--- config.mk ---
export PLATFORM = ihp-sg13g2
export DESIGN_NAME = hlen_offset_adder_flat
export DESIGN_NICKNAME = d
export VERILOG_FILES = /design/src/rtl/hlen_offset_adder_if.sv /design/src/rtl/hlen_offset_adder.sv /design/src/flat_wrapper.sv
export SDC_FILE = /design/constraint.sdc
export NUM_CORES = 1
export LEC_CHECK = 0
export BUFFER_PORTS_ARGS = -buffer_cell sg13g2_buf_1
export CORE_UTILIZATION = 28
export DETAILED_ROUTE_END_ITERATION = 10
export GPL_ROUTABILITY_DRIVEN = 0
export GPL_TIMING_DRIVEN = 0
export PLACE_DENSITY = 0.52
export SYNTH_ARGS = -nofsm -noshare
export SYNTH_HDL_FRONTEND = slang
export SYNTH_SLANG_ARGS = --single-unit
--- constraint.sdc ---
create_clock -name clk -period 2 [get_ports clk]
set_clock_uncertainty 0.1 [all_clocks]
set_input_delay 0.1 -clock clk [delete_from_list [all_inputs] [get_ports clk]]
set_output_delay 0.1 -clock clk [all_outputs]
set_load 0.01 [all_outputs]
--- src/rtl/hlen_offset_adder_if.sv ---
// hlen_offset_adder_if: packet-stream snoop, EX-stage offset request and header-length result bundle
interface hlen_offset_adder_if;
    logic        in_wr;
    logic        in_sop;
    logic [63:0] in_data;
    logic        in_rdy;
    logic        pkt_done;
    logic        LW_EX;
    logic        SW_EX;
    logic [63:0] Offset_EX;
    logic [63:0] HLEN_Offset_Adder_result;
    logic [5:0]  hlen_bytes;
    logic        hlen_valid;
    logic        hlen_err;

    modport master (
        output in_wr, in_sop, in_data, pkt_done, LW_EX, SW_EX, Offset_EX,
        input  in_rdy, HLEN_Offset_Adder_result, hlen_bytes, hlen_valid, hlen_err
    );

    modport slave (
        input  in_wr, in_sop, in_data, pkt_done, LW_EX, SW_EX, Offset_EX,
        output in_rdy, HLEN_Offset_Adder_result, hlen_bytes, hlen_valid, hlen_err
    );
endinterface

--- src/rtl/hlen_offset_adder.sv ---
// hlen_offset_adder: captures IPv4 header length from packet word 1 and forms L2+IP+offset; HLEN_CHECK_EN enables IHL<5 clamp/error
module hlen_offset_adder #(
    parameter int L2_BYTES = 14
) (
    input logic                clk,
    input logic                reset,
    hlen_offset_adder_if.slave bus
);
    typedef enum logic [1:0] {IDLE, HDR, HOLD} state_t;

    state_t      state, state_nxt;
    logic        wr_sop, wr_word, capture, mem_op;
    logic [3:0]  ihl;
    logic [5:0]  hlen_q;
    logic [63:0] result_q;

    assign wr_sop  = bus.in_wr & bus.in_sop;
    assign wr_word = bus.in_wr & ~bus.in_sop;
    assign ihl     = bus.in_data[11:8];
    assign mem_op  = bus.LW_EX | bus.SW_EX;

    // state register
    always_ff @(posedge clk) begin
        if (reset) state <= IDLE;
        else       state <= state_nxt;
    end

    // next state: release wins over a same-cycle write so a dropped packet never captures
    always_comb begin
        state_nxt = state;
        case (state)
            IDLE:    state_nxt = wr_sop ? HDR : IDLE;
            HDR:     state_nxt = bus.pkt_done ? IDLE : wr_sop ? HDR : wr_word ? HOLD : HDR;
            HOLD:    state_nxt = bus.pkt_done ? IDLE : HOLD;
            default: state_nxt = IDLE;
        endcase
    end

    // outputs decoded from state; capture is the HDR->HOLD transition
    always_comb begin
        bus.in_rdy     = (state != HOLD);
        bus.hlen_valid = (state == HOLD);
        capture        = (state == HDR) & ~bus.pkt_done & wr_word;
    end

`ifdef HLEN_CHECK_EN
    logic err_q;

    // header length capture with IHL<5 clamped to a minimal 20-byte header
    always_ff @(posedge clk) begin
        if (reset) begin
            hlen_q <= '0;
            err_q  <= 1'b0;
        end else if (capture) begin
            hlen_q <= (ihl < 4'd5) ? 6'd20 : {ihl, 2'b00};
            err_q  <= (ihl < 4'd5);
        end
    end

    assign bus.hlen_err = err_q;
`else
    // header length capture, raw IHL*4
    always_ff @(posedge clk) begin
        if (reset)        hlen_q <= '0;
        else if (capture) hlen_q <= {ihl, 2'b00};
    end

    assign bus.hlen_err = 1'b0;
`endif

    // effective offset register; uses pre-capture hlen when both happen together
    always_ff @(posedge clk) begin
        if (reset)       result_q <= '0;
        else if (mem_op) result_q <= 64'(L2_BYTES) + {58'd0, hlen_q} + bus.Offset_EX;
    end

    assign bus.hlen_bytes               = hlen_q;
    assign bus.HLEN_Offset_Adder_result = result_q;
endmodule
--- src/flat_wrapper.sv ---
// flat-port wrapper written by rule: the top's interface ports become plain ports
module hlen_offset_adder_flat 
#(
    parameter int L2_BYTES = 14
)
  (clk, reset, bus_in_wr, bus_in_sop, bus_in_data, bus_pkt_done, bus_LW_EX, bus_SW_EX, bus_Offset_EX, bus_in_rdy, bus_HLEN_Offset_Adder_result, bus_hlen_bytes, bus_hlen_valid, bus_hlen_err);
  hlen_offset_adder_if bus_i ();
  input logic clk;
  input logic reset;
  input wire logic [$bits(bus_i.in_wr)-1:0] bus_in_wr;
  input wire logic [$bits(bus_i.in_sop)-1:0] bus_in_sop;
  input wire logic [$bits(bus_i.in_data)-1:0] bus_in_data;
  input wire logic [$bits(bus_i.pkt_done)-1:0] bus_pkt_done;
  input wire logic [$bits(bus_i.LW_EX)-1:0] bus_LW_EX;
  input wire logic [$bits(bus_i.SW_EX)-1:0] bus_SW_EX;
  input wire logic [$bits(bus_i.Offset_EX)-1:0] bus_Offset_EX;
  output wire logic [$bits(bus_i.in_rdy)-1:0] bus_in_rdy;
  output wire logic [$bits(bus_i.HLEN_Offset_Adder_result)-1:0] bus_HLEN_Offset_Adder_result;
  output wire logic [$bits(bus_i.hlen_bytes)-1:0] bus_hlen_bytes;
  output wire logic [$bits(bus_i.hlen_valid)-1:0] bus_hlen_valid;
  output wire logic [$bits(bus_i.hlen_err)-1:0] bus_hlen_err;
  assign bus_i.in_wr = bus_in_wr;
  assign bus_i.in_sop = bus_in_sop;
  assign bus_i.in_data = bus_in_data;
  assign bus_i.pkt_done = bus_pkt_done;
  assign bus_i.LW_EX = bus_LW_EX;
  assign bus_i.SW_EX = bus_SW_EX;
  assign bus_i.Offset_EX = bus_Offset_EX;
  assign bus_in_rdy = bus_i.in_rdy;
  assign bus_HLEN_Offset_Adder_result = bus_i.HLEN_Offset_Adder_result;
  assign bus_hlen_bytes = bus_i.hlen_bytes;
  assign bus_hlen_valid = bus_i.hlen_valid;
  assign bus_hlen_err = bus_i.hlen_err;
  hlen_offset_adder #(.L2_BYTES(L2_BYTES)) u_core (.clk(clk), .reset(reset), .bus(bus_i));
endmodule
==> metrics.md <==
| Metric | Value |
|---|---|
| Share of the synthesized area in the top cell type | 0.402 |
| Synth area leader | dfrbpq_1 |
| Min Tclk post-route | 1.93 ns |
| H-tree level count | 4 |
| CTS Buf Count | 17 |
| Hpwl dp | 20100 microns |
| Clock Tree Buf Depth | 2 |
| Hold Vio Cnt, Final | 0 |
| Total power | 4.31 mW |
| Clock transition at path regs | 0.03 ns |
| LEAKAGE | 1140 nW |
| Count leader, synth | dfrbpq_1 |
| Fillers | 1873 |
| Crit Path Max Fanout | 8 |
| Storage element area | 3430 sq um |
| Fmax | 518 MHz |
| Worst hold endpoint | u_core.bus.HLEN_Offset_Adder_result[29] |
| Endpoint class of the critical path | flop |
| Setup CP Type | reg -> reg |
| Slew @ Worst Pin | 0.423 ns |
| Final ANT Viol Nets | 0 |
| Final Cycle Share | 0.965 |
| Initial Utilization | 0.288 |
| Top FF cell, synth | dfrbpq_1 |
| Gr ovfl total | 0 |
| Die W | 210 microns |
| Synthesized area | 8530 sq um |
| Share of cells above drive strength 1 | 0.0834 |
| Max-cap violations | 0 |
| Clock Latency Late Sink | 0.30 ns |
| CTS tree | built |
| Port bufs | 137 |
| RR Startpoint | u_core.bus.hlen_bytes[2] |
| Starting DRT DRC Count | 276 |
| Max Slew Vio Count | 0 |
| Post-Layout Inst Area | 12400 sq um |
| Routed len/inst | 27.4 microns |
| # diodes | 0 |
| Synth top area cells | dfrbpq_1 (40%), xnor2_1 (9.4%), a21oi_1 (6.6%), o21ai_1 (6.4%), nor4_1 (5.2%) |
| Worst EP arrival | 2.00 ns |
| Hold Path Class | in -> reg |
| Failing checks | max-fanout violations |
| Netlist cell types | 34 |
| 1st-pass router iterations | 4 |
| Hold depth | 5 |
| HP Start | bus_Offset_EX[28] |
| Slew Limit Headroom | 0.831 |
| Worst R2R Path Depth | 12 |
| Reg2Reg Capture Point | u_core.bus.HLEN_Offset_Adder_result[28] |
| Startpoint Class | flop |
| Vias/cell | 5.54 |
| Footprint of the multi-input gates | 4620 sq um |
| Place WS | -0.144 ns |
| Synth Register Bits | 70 |
| Post-route DRC | 0 |
| Die area | 43900 sq um |
| Status | complete, but fails checks |
| Pin count of the biggest net entering global routing | 17 |
| Global Route Usage Sum | 0.0779 |
| Max-fanout violation count | 1 |
| R2R setup slack | 0.07 ns |
| Synth Warn # | 1 |
| # Taps | 0 |
| I/O pin total | 208 |
| Chip Height | 210 microns |
| Worst setup margin | 0.0704 ns |
| Mean area per synthesized cell | 14.8 sq um |
| Global-route wire length before repair | 38100 microns |
| Clock Tree Root | buf_8 |
| Peak supply drop | 0.00456 V |
| Post-synthesis cell count | 575 |
| Core footprint | 29600 sq um |
| Commonest cells in the netlist | dfrbpq_1 (70), a21oi_1 (62), o21ai_1 (60) |
| Vias in the first global route | 5304 |
| Nets@finish | 1050 |
| PD cells | 347 nW/um^2 |
| Post-synthesis sequential area ratio | 0.402 |
| Final Setup Violations | 0 |
| DP Area | 10300 sq um |
| P&R area growth vs syn | 45.8% |
| Sink Count | 70 |
| Initial antenna violation count | 0 |
| Vias | 5116 |
| Worst EP required | 2.07 ns |
| Rows | 45 |
| Total wire length | 25200 microns |
| Setup TNS | 0 ns |
[flip-flops by register name (all words and copies together) (netlist names)]
name                                 flops
u_core.bus.HLEN_Offset_Adder_result     64
u_core.bus.hlen_bytes                    4
u_core.state                             2
[cells by family after synthesis]
family	count (synthesis)	share of synthesized area
AO/OA/AOI/OAI	131	0.144
buffers and inverters	75	0.0677
AND/OR/NAND/NOR	236	0.280
XOR/XNOR	58	0.0987
multiplexers	3	0.00638
flip-flops	70	0.402
other	2	0.00170
[layout make-up]
type / count / area share
Tie cell: 73 / 0.0426
Clock buffer: 17 / 0.0603
Sequential cell: 70 / 0.276
Clock inverter: 10 / 0.00438
Multi-Input combinational cell: 428 / 0.372
Timing Repair Buffer: 250 / 0.197
Buffer: 59 / 0.0403
Inverter: 16 / 0.00701
[critical path, cell delays in order, from the launching register on]
cell and delay (ns):
dfrbpq_1 0.18, buf_2 0.12, or2_1 0.12, buf_2 0.10
a21oi_1 0.11, a221oi_1 0.12, or3_1 0.17, buf_4 0.10
buf_2 0.09, buf_1 0.15, nor4_1 0.20, xnor2_1 0.14
a21oi_1 0.08
[power by group]
part | switching, mW | internal, mW
Clock | 0.533 | 1.21
Sequential | 0.0318 | 2.00
Combinational | 0.299 | 0.235
[metrics by stage]
| step | hold WS (ns) | util | instances |
|---|---|---|---|
| after global routing | 0.0195 | 0.419 | 923 |
| after global placement | 0.167 | 0.339 | 783 |
| after CTS | 0.00391 | 0.412 | 914 |
| after detailed placement | 0.175 | 0.348 | 823 |
| final | 0.0212 | 0.419 | 923 |
| after floorplan | 0.106 | - | 646 |
[metal layers]
metal   up-vias  track usage  wire length [microns]
Metal4        2            0                    170
Metal3       52        0.134                  12100
Metal1     2730            -                      -
Metal5        -            0                     14
Metal2     2332        0.183                  13000
[layout by cell type (no fill, tap or decap), types with 15 or more instances in the layout]
cell | Yosys | final
nand2_1 | 34 | 34
nor3_1 | 19 | 19
buf_1 | 36 | 210
tiehi | 1 | 70
nor2_1 | 27 | 26
and2_1 | 15 | 15
inv_1 | 16 | 26
o21ai_1 | 60 | 60
dlygate4sd3_1 | 0 | 64
dfrbpq_1 | 70 | 70
a21oi_1 | 62 | 61
buf_2 | 21 | 24
nand4_1 | 19 | 19
nor4_2 | 10 | 20
buf_16 | 0 | 16
xnor2_1 | 55 | 55
nand3_1 | 30 | 30
nor4_1 | 41 | 31
[worst max path at each step]
stage	end	slack, ns	startpoint	cells after the start
2_1_floorplan	u_core.bus.HLEN_Offset_Adder_result[63]	0.35	u_core.bus.hlen_bytes[2]	11
3_3_place_gp	u_core.bus.HLEN_Offset_Adder_result[51]	0.02	bus_Offset_EX[13]	9
3_5_place_dp	u_core.bus.HLEN_Offset_Adder_result[55]	-0.14	bus_Offset_EX[13]	10
4_1_cts	u_core.bus.HLEN_Offset_Adder_result[12]	0.004	u_core.bus.hlen_bytes[4]	12
5_1_grt	u_core.bus.HLEN_Offset_Adder_result[28]	-0.05	u_core.bus.hlen_bytes[2]	12
6_report	u_core.bus.HLEN_Offset_Adder_result[28]	0.07	u_core.bus.hlen_bytes[2]	12
[timing repair]
item                       4_1_cts  5_1_grt
hold endpoints to repair        61        0
hold buffers                    64        0
setup buffers                    0        9
pin swaps                        2       10
resized for setup                7       25
setup endpoints to repair       25       39
(Power assumes the default switching activity.)
